[src/rtl/tms_sequencer.sv]
// tms_sequencer
//
// Turns high-level JTAG commands (TAP reset, idle, DR scan, IR scan) into a
// cycle-by-cycle TMS/TDI stream for a TAP controller clocked by the same clk,
// and collects the TDO bits returned during the shift phase.
//
// Ports
//   clk          sole clock, rising edge (also clocks the downstream TAP)
//   TRST         synchronous active-high reset
//   cmd_valid    command offered
//   cmd_ready    sequencer can accept a command (registered)
//   cmd_op       0=RESET, 1=IDLE, 2=SHIFT_DR, 3=SHIFT_IR
//   cmd_len      bit count minus one (IDLE: cycle count minus one)
//   cmd_data     TDI payload, LSB shifted first
//   TMS, TDI     registered outputs to the TAP
//   tdo_in       TDO from the target
//   rsp_valid    one-cycle pulse when a command completes
//   rsp_data     captured TDO bits, held until the next rsp_valid
//   dbg_state_o  current FSM state, for observation only
//
// Handshake: a command transfers at a rising edge where cmd_valid and
// cmd_ready are both 1. cmd_valid may stay high while the sequencer is busy;
// it is simply ignored until cmd_ready returns. There is no queueing.
//
// Every output is a register, and the state register always describes the
// cycle currently being driven: the first TMS value of a command is loaded
// at the accepting edge, so it appears in the very next cycle.

module tms_sequencer #(
    parameter int W  = 16,
    parameter int LW = 4
) (
    input  logic          clk,
    input  logic          TRST,
    input  logic          cmd_valid,
    output logic          cmd_ready,
    input  logic [1:0]    cmd_op,
    input  logic [LW-1:0] cmd_len,
    input  logic [W-1:0]  cmd_data,
    output logic          TMS,
    output logic          TDI,
    input  logic          tdo_in,
    output logic          rsp_valid,
    output logic [W-1:0]  rsp_data,
    output logic [2:0]    dbg_state_o
);

    // The counter must reach 5 for the reset pattern and cmd_len for IDLE.
    localparam int CW = (LW > 3) ? LW : 3;

    localparam logic [1:0] OP_RESET = 2'd0;
    localparam logic [1:0] OP_IDLE  = 2'd1;
    localparam logic [1:0] OP_DR    = 2'd2;
    localparam logic [1:0] OP_IR    = 2'd3;

    typedef enum logic [2:0] {
        IDLE_WAIT = 3'd0,
        RST_SEQ   = 3'd1,
        RTI_SEQ   = 3'd2,
        HEADER    = 3'd3,
        SHIFT     = 3'd4,
        TRAILER   = 3'd5,
        RESP      = 3'd6
    } state_t;

    state_t        state_q;
    logic [CW-1:0] cnt_q;
    logic [1:0]    op_q;
    logic [LW-1:0] len_q;
    logic [W-1:0]  data_q;
    logic [W-1:0]  cap_q;
    logic          tms_q;
    logic          tdi_q;
    logic          ready_q;
    logic          rsp_valid_q;
    logic [W-1:0]  rsp_data_q;

    logic [LW-1:0] shift_len_d;
    logic [CW-1:0] cnt_inc_d;
    logic [CW-1:0] len_ext_d;
    logic [CW-1:0] hdr_last_d;

    // Shift lengths beyond the payload width are clamped to W-1.
    always_comb begin
        shift_len_d = cmd_len;
        if (int'(cmd_len) >= W) begin
            shift_len_d = LW'(W - 1);
        end
    end

    assign cnt_inc_d  = cnt_q + CW'(1);
    assign len_ext_d  = CW'(len_q);
    // DR header is 1,0,0 (3 cycles); IR header is 1,1,0,0 (4 cycles).
    assign hdr_last_d = (op_q == OP_IR) ? CW'(3) : CW'(2);

    always_ff @(posedge clk) begin
        if (TRST) begin
            state_q     <= IDLE_WAIT;
            cnt_q       <= '0;
            op_q        <= OP_RESET;
            len_q       <= '0;
            data_q      <= '0;
            cap_q       <= '0;
            tms_q       <= 1'b1;  // hold the TAP toward Test-Logic-Reset
            tdi_q       <= 1'b0;
            ready_q     <= 1'b0;
            rsp_valid_q <= 1'b0;
            rsp_data_q  <= '0;
        end else begin
            case (state_q)
                IDLE_WAIT: begin
                    if (cmd_valid && ready_q) begin
                        ready_q <= 1'b0;
                        op_q    <= cmd_op;
                        data_q  <= cmd_data;
                        cap_q   <= '0;
                        cnt_q   <= '0;
                        case (cmd_op)
                            OP_RESET: begin
                                state_q <= RST_SEQ;
                                len_q   <= cmd_len;
                                tms_q   <= 1'b1;
                            end
                            OP_IDLE: begin
                                state_q <= RTI_SEQ;
                                len_q   <= cmd_len;
                                tms_q   <= 1'b0;
                            end
                            default: begin
                                state_q <= HEADER;
                                len_q   <= shift_len_d;
                                tms_q   <= 1'b1;
                            end
                        endcase
                    end else begin
                        ready_q <= 1'b1;
                    end
                end

                // TMS 1,1,1,1,1,0 over counter values 0..5.
                RST_SEQ: begin
                    if (cnt_q == CW'(5)) begin
                        state_q     <= RESP;
                        rsp_valid_q <= 1'b1;
                        rsp_data_q  <= '0;
                    end else begin
                        cnt_q <= cnt_inc_d;
                        tms_q <= (cnt_q != CW'(4));
                    end
                end

                RTI_SEQ: begin
                    if (cnt_q == len_ext_d) begin
                        state_q     <= RESP;
                        rsp_valid_q <= 1'b1;
                        rsp_data_q  <= '0;
                    end else begin
                        cnt_q <= cnt_inc_d;
                        tms_q <= 1'b0;
                    end
                end

                HEADER: begin
                    if (cnt_q == hdr_last_d) begin
                        // First shift cycle: TMS=1 already if it is also the last.
                        state_q <= SHIFT;
                        cnt_q   <= '0;
                        tms_q   <= (len_q == '0);
                        tdi_q   <= data_q[0];
                        data_q  <= data_q >> 1;
                    end else begin
                        cnt_q <= cnt_inc_d;
                        tms_q <= (op_q == OP_IR) && (cnt_q == '0);
                    end
                end

                // cnt_q is the bit index of the shift cycle being driven.
                SHIFT: begin
                    cap_q <= cap_q | (W'(tdo_in) << cnt_q);
                    if (cnt_q == len_ext_d) begin
                        state_q <= TRAILER;
                        cnt_q   <= '0;
                        tms_q   <= 1'b1;
                        tdi_q   <= 1'b0;
                    end else begin
                        cnt_q  <= cnt_inc_d;
                        tms_q  <= (cnt_inc_d == len_ext_d);
                        tdi_q  <= data_q[0];
                        data_q <= data_q >> 1;
                    end
                end

                // Trailer TMS 1,0 walks Exit1 -> Update -> Run-Test/Idle.
                TRAILER: begin
                    if (cnt_q == '0) begin
                        cnt_q <= CW'(1);
                        tms_q <= 1'b0;
                    end else begin
                        state_q     <= RESP;
                        rsp_valid_q <= 1'b1;
                        rsp_data_q  <= cap_q;
                    end
                end

                RESP: begin
                    state_q     <= IDLE_WAIT;
                    rsp_valid_q <= 1'b0;
                    ready_q     <= 1'b1;
                end

                default: begin
                    state_q     <= IDLE_WAIT;
                    rsp_valid_q <= 1'b0;
                    ready_q     <= 1'b0;
                end
            endcase
        end
    end

    assign cmd_ready   = ready_q;
    assign TMS         = tms_q;
    assign TDI         = tdi_q;
    assign rsp_valid   = rsp_valid_q;
    assign rsp_data    = rsp_data_q;
    assign dbg_state_o = state_q;

endmodule

[config.mk]
export PLATFORM = ihp-sg13g2
export DESIGN_NAME = tms_sequencer
export DESIGN_NICKNAME = d
export VERILOG_FILES = /design/src/rtl/tms_sequencer.sv
export SDC_FILE = /design/constraint.sdc
export NUM_CORES = 1
export LEC_CHECK = 0
export BUFFER_PORTS_ARGS = -buffer_cell sg13g2_buf_1
export CORE_MARGIN = 24
export CORE_UTILIZATION = 38
export CTS_BUF_LIST = sg13g2_buf_8
export DETAILED_ROUTE_END_ITERATION = 10
export GPL_ROUTABILITY_DRIVEN = 0
export SLEW_MARGIN = 30
export SYNTH_ARGS = -nofsm -noshare
export SYNTH_HDL_FRONTEND = slang
export SYNTH_SLANG_ARGS = --single-unit
[constraint.sdc]
create_clock -name clk -period 1.49 [get_ports clk]
set_clock_uncertainty 0.05 [all_clocks]
set_input_delay 0.298 -clock clk [delete_from_list [all_inputs] [get_ports clk]]
set_output_delay 0.298 -clock clk [all_outputs]
set_load 0.02 [all_outputs]
==> metrics.txt, run 1 <==
run status=finished with violations; failing checks=max-fanout violations; H-tree Lvls=4; I/O pins=49; initial antenna violation count=0; Synth Instances=399; CP Class=flop to flop; Metal2 wire length=7.06 mm; Synth Area per Inst=16.0 um^2; Setup TNS=0 ns; port bufs=48; DR iter-0 viols=292; area leader, netlist=dfrbpq_1; final wirelength=13.3 mm; Max Root-Sink Buffers=2; endpoint type of the worst setup path=flop; Antenna diodes=0; Finished Layout Cells=585; tap cell count=0; Post-Place Cells=552; number of global-route vias before repair=3,397; synthesized flop and latch total=65; Max Used Layer=Metal4; wire length on Metal4=447 um; Metal3 WL post-DR=5.75 mm; PD cells=768 nW/um^2; Std-Cell Rows=33; fmax=0.718 GHz; Arr. time, crit path=1.43 ns; # Max-Cap Violations=0; CTS Root Cell=buf_8; Pleak=539 nW; RSZ-0062 raised after global routing=false; Ys Warns=1; post-DP HPWL=10.5 mm; CORE AREA=16,200 um^2; drt via density=5.59; first-pass GRT wire length=21.3 mm; Total GRT Usage=5.96%; share of layout cells above drive strength 1=8.38%; final hold violations=0; DRC Markers=0; DR vias=3,270; max_slew headroom=89.7%; top cells by area, synth=dfrbpq_1 (50%), a21oi_1 (9.0%), nor3_1 (6.3%); Startpoint Class=flop; Area growth, synth to finish=26.3%; Post-DRT Antenna Nets=0; die footprint=31,600 um^2; later-pin clock latency in the skew report=0.23 ns; Initial Util=39.5%; final max-slew violation count=0; Post-Syn Area=6380 um^2; Die W=178 um; worst hold stages=3; CTS tree=built; first-pass detailed-route iteration total=4; Least-Margin Pin Slew=0.259 ns; Sink Count=65; Synth top area share=49.9%; Seq/Total Area, Yosys=49.9%; Vert. Die Dim=178 um; fin nets=598; Overflow after GRT=0; CP required=1.52 ns; count of cell types in the netlist=33; max-fanout violation count=1; worst vdd ir=6870 uV; Hold Crit Class=input pin to flop; crit path max fanout=8; Tmin final=1.39 ns; Reg2Reg Depth=8; CTS buffer count=17; setup violators final=0; Tcrit/Tclk final=93.5%; FF-to-FF setup slack=0.1 ns; DR WL/cell=22.7 um; largest net degree at the start of global routing=17; Clock transition at path regs=0.03 ns
==> metal layers <==
layer,track usage (%),up-vias
Metal5,0,-
Metal3,9.15,79
Metal1,-,1772
Metal4,0,0
Metal2,15.4,1419
==> final timing paths <==
kind,from,to
worst max-delay path,cnt_q[3],data_q[12]
worst min-delay path,cmd_len[0],len_ext_d[0]
worst max register to register,cnt_q[3],data_q[12]
worst min register to register,cap_q[12],cap_q[12]
==> kinds of logic after synthesis <==
family	after synthesis	synth area share, %
flip-flops	65	49.9
AO/OA/AOI/OAI	97	14.5
other	1	0.114
AND/OR/NAND/NOR	170	23.8
multiplexers	17	4.83
XOR/XNOR	7	1.59
buffers and inverters	42	5.29
==> cell usage after synthesis (all sizes together) <==
cell type,count
xor2,4
and4,1
or4,1
nor2,34
a21oi,65
mux2,17
nor2b,7
a221oi,3
a21o,2
inv,9
a22oi,6
buf,33
xnor2,3
nand4,19
or3,5
nand3b,1
nor3,45
nand3,5
nor4,8
and2,4
nand2b,2
o21ai,21
nand2,35
tiehi,1
or2,3
dfrbpq,65
==> power breakdown <==
group          switching, mW  total [mW]  internal [mW]
logic                   1.08        1.91          0.831
clock network          0.531        1.39          0.859
registers              0.142        2.90           2.76
==> through the flow <==
step	total power [mW]	utilization (%)	hold WS [ns]	area, um^2	setup slack, ns
final	6.20	49.9	0.187	8070	0.0964
after global routing	6.53	49.9	0.179	8070	0.00108
after CTS	6.17	49.5	0.170	8010	0.00662
after detailed placement	4.77	46.6	0.225	7530	0.00543
after global placement	4.73	46.6	0.222	7530	0.0248
after floorplan	4.16	-	0.212	6850	0.156
==> flip-flops by register name (all words and copies together), names as in the netlist <==
name and count:
cnt_q 4, dbg_state_o 3, rsp_valid 1, TMS 1, data_q 16, cap_q 16
rsp_data 16, len_ext_d 4, op_q 2, cmd_ready 1, TDI 1
==> layout by cell type, fill, tap and decap left out, types with 6 or more instances in the layout <==
cell	instances
a21oi_1	63
a22oi_1	6
buf_1	102
buf_2	13
buf_8	20
dfrbpq_1	61
inv_1	24
mux2_1	17
nand2_1	35
nand4_1	19
nor2_1	33
nor2b_1	7
nor3_1	42
nor4_1	7
o21ai_1	21
tiehi	65
==> repair_timing <==
action                     4_1_cts  5_1_grt
setup endpoints to repair        2       49
hold buffers                     0        0
gates cloned                     0        0
setup buffers                    0        4
pin swaps                        1        5
resized for setup                0       11
==> layout make-up <==
type / instances / area, um^2
clock buffer: 17 / 401
clock inverter: 15 / 81.6
fill: 965 / 8100
inverter: 9 / 49.0
multi-input combinational: 291 / 2870
sequential: 65 / 3190
tie: 65 / 472
timing repair buffer: 123 / 1000
==> critical path, stage by stage (launching register included) <==
cell and delay, ns:
dfrbpq_2 0.23, buf_1 0.11, nor2_1 0.09, nand2_1 0.09, or3_1 0.20, a21oi_2 0.15
buf_4 0.16, nor3_1 0.05, nor3_1 0.12
(Power assumes the default switching activity.)
==> run 2: changes to the inputs <==
--- a/config.mk
+++ b/config.mk
@@ -11,5 +11,4 @@
 export CTS_BUF_LIST = sg13g2_buf_8
 export DETAILED_ROUTE_END_ITERATION = 10
-export GPL_ROUTABILITY_DRIVEN = 0
 export SLEW_MARGIN = 30
 export SYNTH_ARGS = -nofsm -noshare
==> constraint.sdc (replaced) <==
create_clock -name clk -period 1.49 [get_ports clk]
set_clock_uncertainty 0.05 [all_clocks]
set_input_delay 0.0745 -clock clk [delete_from_list [all_inputs] [get_ports clk]]
set_output_delay 0.0745 -clock clk [all_outputs]
set_load 0.02 [all_outputs]
==> run 2 against run 1 <==
Effect of this change: the flow still finishes with violations (max-fanout violations); combinational power grew 2%; setup slack got worse by 0.023 ns; non-clock buffer count up 13; sequential power hardly changed; power increased by 0.17%; clock power about the same; fmax decreased by 1.6%; sequential share of layout area shrank 0.65 points; critical path depth fell by 2; cell area up 1.6%; flip-flop and latch count unchanged; first-iteration DRC count is 16% lower; critical path type unchanged; largest power group unchanged; highest routed layer is now Metal5.
==> metrics.txt, run 2 (synthesis gave the netlist of run 1 again) <==
DR vias=3,356 (+2.6%); Arr. time, crit path=1.46 ns (+0.03 ns); Reg2Reg Depth=6 (-2); Metal4 Use GR=0.173% (+0.17 points); first-pass GRT wire length=21.5 mm (+0.88%); Tcrit/Tclk final=95.1% (+1.6 points); Startpoint Class=flop; share of layout cells above drive strength 1=7.69% (-0.68 points); tap cell count=0 (unchanged); CORE AREA=16,200 um^2 (unchanged); Slowest cell on crit path=nor3_1; DRC Markers=0 (unchanged); Reg power frac=46.1% (-0.7 points); CTS buffer count=17 (unchanged); Die W=178 um (unchanged); drt via density=5.61 (+0.40%); Area growth, synth to finish=28.4%; Worst path max stage delay=0.29 ns (+0.06 ns); Vert. Die Dim=178 um (unchanged); fin nets=611 (+2.2%); placed cell area=7520 um^2 (-0.19%); area occupied by multi-input gates=2870 um^2 (unchanged); Least-Margin Pin Slew=0.317 ns (+0.0576 ns); H-tree Lvls=4 (unchanged); most used cell, CP=buf_1; FF-to-FF setup slack=0.07 ns (-0.02 ns); final wirelength=13.5 mm (+1.6%); fmax=0.706 GHz (-1.6%); global routing's busiest layer=Metal2; Std-Cell Rows=33 (unchanged); clock share of power=22.5% (about the same); commonest cells after routing, fill and taps aside=buf_1 (113), tiehi (65), dfrbpq_1 (62), a21oi_1 (62), nor3_1 (43); Antenna diodes=0 (unchanged); largest net degree at the start of global routing=17 (unchanged); Overflow after GRT=0 (unchanged); port bufs=48 (unchanged); Hold Crit Class=input pin to flop; Critical path origin=dbg_state_o[2]; setup violators final=0 (unchanged); worst flop-to-flop path endpoint=cap_q[8]; DR iter-0 viols=244 (-16%); filler instances=966 (+0.10%); I/O pins=49 (unchanged); FF+latch area=3190 um^2 (about the same); initial antenna violation count=0 (unchanged); Metal2 usage=14.8% (-0.55 points); Comb pwr share=31.4% (+0.6 points); cell count along the critical path=6 (-2); later-pin clock latency in the skew report=0.23 ns (about the same); Sink Count=65 (unchanged); CP Buf/Inv Count=2 (unchanged); Finished Cell Area=8200 um^2 (+1.6%); final hold violations=0 (unchanged); global routing usage on Metal3=9.50% (+0.34 points); GP Congestion=0.500; # Max-Cap Violations=0 (unchanged); final max-slew violation count=0 (unchanged); max-fanout violation count=1 (unchanged); CP Class=flop to flop; Initial Util=39.5% (unchanged); Post-DRT Antenna Nets=0 (unchanged); Total GRT Usage=5.98% (+0.016 points); endpoint type of the worst setup path=flop; die footprint=31,600 um^2 (unchanged); Max Root-Sink Buffers=2 (unchanged); CTS tree=built; post-DP HPWL=10.6 mm (+1.6%); Pleak=532 nW (-1.5%); reg2reg start=dbg_state_o[2]; worst vdd ir=7480 uV (+8.9%); failing checks=max-fanout violations; crit path max fanout=8 (unchanged); run status=finished with violations; Sw Pwr=1.75 mW (about the same); number of global-route vias before repair=3,346 (-1.5%); PD cells=758 nW/um^2 (-1.4%); Sw Ratio=28.2% (-0.030 points); CP required=1.54 ns (+0.02 ns); first-pass detailed-route iteration total=5 (+1); Pint=4.46 mW (+0.22%); DR WL/cell=22.5 um (-0.62%); cell chain of the critical path=buf_1, nand2_1, buf_1, nor3_1, a21oi_1, nor2_1; total power=6.21 mW (+0.17%); commonest non-fill, non-tap cell in the layout=buf_1; Clock transition at path regs=0.03 ns (about the same); max_slew headroom=87.4% (-2.3 points); CTS Root Cell=buf_8; Tmin final=1.42 ns (+0.0231 ns); crit path capture=cap_q[8]; kind of cell adding the most delay to the critical path=simple AND/OR/NAND/NOR gates
run 2: power by group through the flow:
stage | clock [mW] | sequential [mW] | combinational [mW]
after floorplan | 0 | 2.90 | 1.26
after global placement | 0 | 2.88 | 1.86
after detailed placement | 0 | 2.89 | 1.88
after CTS | 1.44 | 2.86 | 1.89
after global routing | 1.51 | 2.89 | 2.16
final | 1.39 | 2.87 | 1.95
run 2: metal layers:
layer	vias up	wire [um]
Metal5	-	18
Metal4	2	470
Metal3	89	5850
Metal2	1472	7120
Metal1	1793	-
run 2: final cells by class:
cell class | count | area share, %
sequential | 65 | 38.9
multi-input combinational | 291 | 35.0
timing repair buffer | 136 | 13.8
tie | 65 | 5.75
clock buffer | 17 | 4.89
clock inverter | 15 | 0.996
inverter | 9 | 0.598
run 2: what timing repair did:
item	in CTS	in global routing
setup buffers	0	10
resized for setup	0	9
hold buffers	5	0
endpoints found under the hold margin	5	0
setup endpoints to repair	0	39
run 2: worst min path at each step:
stage	from	end	cells past startpoint
2_1_floorplan	cmd_len[0]	len_ext_d[0]	2
3_3_place_gp	cmd_len[1]	len_ext_d[1]	3
3_5_place_dp	cmd_len[3]	len_ext_d[3]	3
4_1_cts	cmd_op[0]	op_q[0]	3
5_1_grt	cmd_op[0]	op_q[0]	3
6_report	cmd_op[0]	op_q[0]	3
run 2: worst register-to-register path: stages, from the launching register on:
cell	delay (ns)
dfrbpq_1	0.24
buf_1	0.19
nand2_1	0.13
buf_1	0.18
nor3_1	0.29
a21oi_1	0.15
nor2_1	0.07
run 2: through the flow:
stage	hold slack, ns	worst slack, ns	setup TNS (ns)	util (%)	std cells
detailed placement	0.200	0.0487	0	46.5	551
global placement	0.193	0.0373	0	46.5	551
global route	0.0260	-0.0636	-0.232	50.7	598
CTS	0.00730	0.0369	0	50.0	588
floorplan	0.130	0.156	0	-	463
finish	0.0212	0.0732	0	50.7	598
==> run 3: changes to the inputs <==
- REMOVE_ABC_BUFFERS: not set -> 1
==> run 3 against run 2 <==
Effect of this change: the run still ends with max-fanout violations unresolved; combinational power hardly changed; clock power hardly changed; first-iteration DRC count is 36% lower; die area stayed put; sequential power hardly changed; final cell count is 1.7% lower; sequential share of layout area is 0.48 points higher; global-route usage hardly changed; count of clock-buffer cells in the layout stayed put; utilization is 0.56 points lower.
==> metrics.txt, run 3 (synthesis gave the netlist of run 1 again) <==
run status=finished with violations; failing checks=max-fanout violations; Least-Margin Pin Slew=0.303 ns (-0.0137 ns); endpoint type of the worst setup path=flop; commonest non-fill, non-tap cell in the layout=buf_1; Arr. time, crit path=1.50 ns (+0.04 ns); post-DP HPWL=10.4 mm (-2.3%); Reg power frac=46.3% (+0.2 points); Pint=4.47 mW (+0.26%); Tmin final=1.43 ns (+0.0169 ns); # Max-Cap Violations=0 (unchanged); GP Congestion=0.514 (+2.8%); CTS tree=built; Comb pwr share=31.3% (about the same); clock share of power=22.4% (about the same); die footprint=31,600 um^2 (unchanged); Tcrit/Tclk final=96.2% (+1.1 points); worst flop-to-flop path endpoint=cnt_q[1]; first-pass GRT wire length=21.4 mm (-0.50%); drt via density=5.62 (about the same); Sw Ratio=28.4% (+0.21 points); fmax=0.698 GHz (-1.2%); PD cells=770 nW/um^2 (+1.7%); Reg2Reg Depth=8 (+2); max_slew headroom=87.9% (+0.55 points); Slowest cell on crit path=dfrbpq_2; commonest cells after routing, fill and taps aside=buf_1 (100), tiehi (65), a21oi_1 (63); largest net degree at the start of global routing=17 (unchanged); CP required=1.55 ns (about the same); DR WL/cell=22.9 um (+1.9%); Worst path max stage delay=0.22 ns (-0.07 ns); number of global-route vias before repair=3,428 (+2.5%); CORE AREA=16,200 um^2 (unchanged); first-pass detailed-route iteration total=4 (-1); Finished Cell Area=8110 um^2 (-1.1%); CTS Root Cell=buf_8; reg2reg start=cnt_q[1]; Max Root-Sink Buffers=2 (unchanged); cell chain of the critical path=xor2_1, nor4_2, buf_2, nand3_1, and4_2, buf_1, nor3_1, or3_1; CP Class=flop to flop; Area growth, synth to finish=27.0%; Pleak=535 nW (+0.62%); DRC Markers=0 (unchanged); pre-CTS setup slack=-0.00523 ns (-0.0539 ns); initial antenna violation count=0 (unchanged); tap cell count=0 (unchanged); Antenna diodes=0 (unchanged); Startpoint Class=flop; final hold violations=0 (unchanged); Hold Path Origin=cmd_op[0]; setup violators final=0 (unchanged); filler instances=976 (+1.0%); fin util=50.1% (-0.56 points); placed cell area=7410 um^2 (-1.5%); Total GRT Usage=5.97% (-0.0095 points); FF-to-FF setup slack=0.06 ns (-0.02 ns); Std-Cell Rows=33 (unchanged); Sw Pwr=1.78 mW (+1.3%); Die W=178 um (unchanged); Hold Crit Class=input pin to flop; DR vias=3,303 (-1.6%); Overflow after GRT=0 (unchanged); port bufs=48 (unchanged); crit path max fanout=7 (-1); I/O pins=49 (unchanged); CTS buffer count=17 (unchanged); Sink Count=65 (unchanged); Post-DRT Antenna Nets=0 (unchanged); Clock transition at path regs=0.03 ns (about the same); Vert. Die Dim=178 um (unchanged); final max-slew violation count=0 (unchanged); hold slack=0.0168 ns (-0.00440 ns); worst vdd ir=7710 uV (+3.1%); H-tree Lvls=4 (unchanged); Hold Path Sink=op_q[0]; share of layout cells above drive strength 1=8.84% (+1.2 points); worst hold stages=3 (unchanged); final setup margin=0.0563 ns (-0.0169 ns); DR iter-0 viols=155 (-36%); Initial Util=39.5% (unchanged); final wirelength=13.5 mm (+0.16%); fin nets=601 (-1.6%); later-pin clock latency in the skew report=0.23 ns (about the same); max-fanout violation count=1 (unchanged)
==> run 3: how the worst max path moves through the flow <==
| stage | from | end | slack [ns] | depth (start not counted) |
|---|---|---|---|---|
| after floorplan | dbg_state_o[2] | cnt_q[2] | -0.44 | 5 |
| after global placement | cnt_q[2] | cnt_q[2] | -0.02 | 7 |
| after detailed placement | cnt_q[2] | cnt_q[2] | -0.005 | 7 |
| after CTS | cnt_q[2] | data_q[10] | 0.002 | 6 |
| after global routing | len_ext_d[1] | cnt_q[1] | -0.04 | 8 |
| final | cnt_q[1] | cnt_q[1] | 0.06 | 8 |
==> run 3: power by group through the flow <==
stage | Clock [mW] | Combinational [mW] | Sequential [mW]
after detailed placement | 0 | 1.78 | 2.91
final | 1.40 | 1.96 | 2.89
after global routing | 1.51 | 2.16 | 2.92
after CTS | 1.42 | 1.83 | 2.89
after global placement | 0 | 1.76 | 2.90
after floorplan | 0 | 1.05 | 2.98
==> run 3: per-layer routing <==
layer	share of wire, %	vias to the layer above	wire (um)	GRT usage, %
Metal3	44	79	5920	9.72
Metal2	52	1447	7080	14.5
Metal5	0.015	-	2	0
Metal4	3.6	2	488	0.173
Metal1	-	1775	-	-
==> run 3: worst max-delay path, delay by kind of cell, from the launching register on <==
family | cells | cell delay [ns]
XOR/XNOR | 1 | 0.13
buffers and inverters | 2 | 0.23
flip-flops | 1 | 0.22
AND/OR/NAND/NOR | 5 | 0.69
==> run 3: timing repair <==
action,in CTS,in global routing
endpoints found under the setup margin,2,46
resized for setup,0,14
hold buffers,5,0
setup buffers,1,9
endpoints found under the hold margin,5,0
pin swaps,1,7
==> run 3: cell type report <==
| type | count | area, um^2 | area share (%) |
|---|---|---|---|
| clock buffer | 17 | 401 | 4.95 |
| inverter | 9 | 49.0 | 0.604 |
| multi-input combinational | 291 | 2870 | 35.4 |
| clock inverter | 15 | 81.6 | 1.01 |
| sequential | 65 | 3190 | 39.4 |
| tie | 65 | 472 | 5.82 |
| timing repair buffer | 126 | 1040 | 12.9 |
==> run 3: through the flow <==
| step | instances | power, mW | setup TNS, ns |
|---|---|---|---|
| final | 588 | 6.24 | 0 |
| after global routing | 588 | 6.59 | -0.0875 |
| after CTS | 579 | 6.14 | 0 |
| after detailed placement | 541 | 4.69 | -0.00523 |
| after global placement | 541 | 4.66 | -0.0220 |
| after floorplan | 430 | 4.03 | -15.08 |
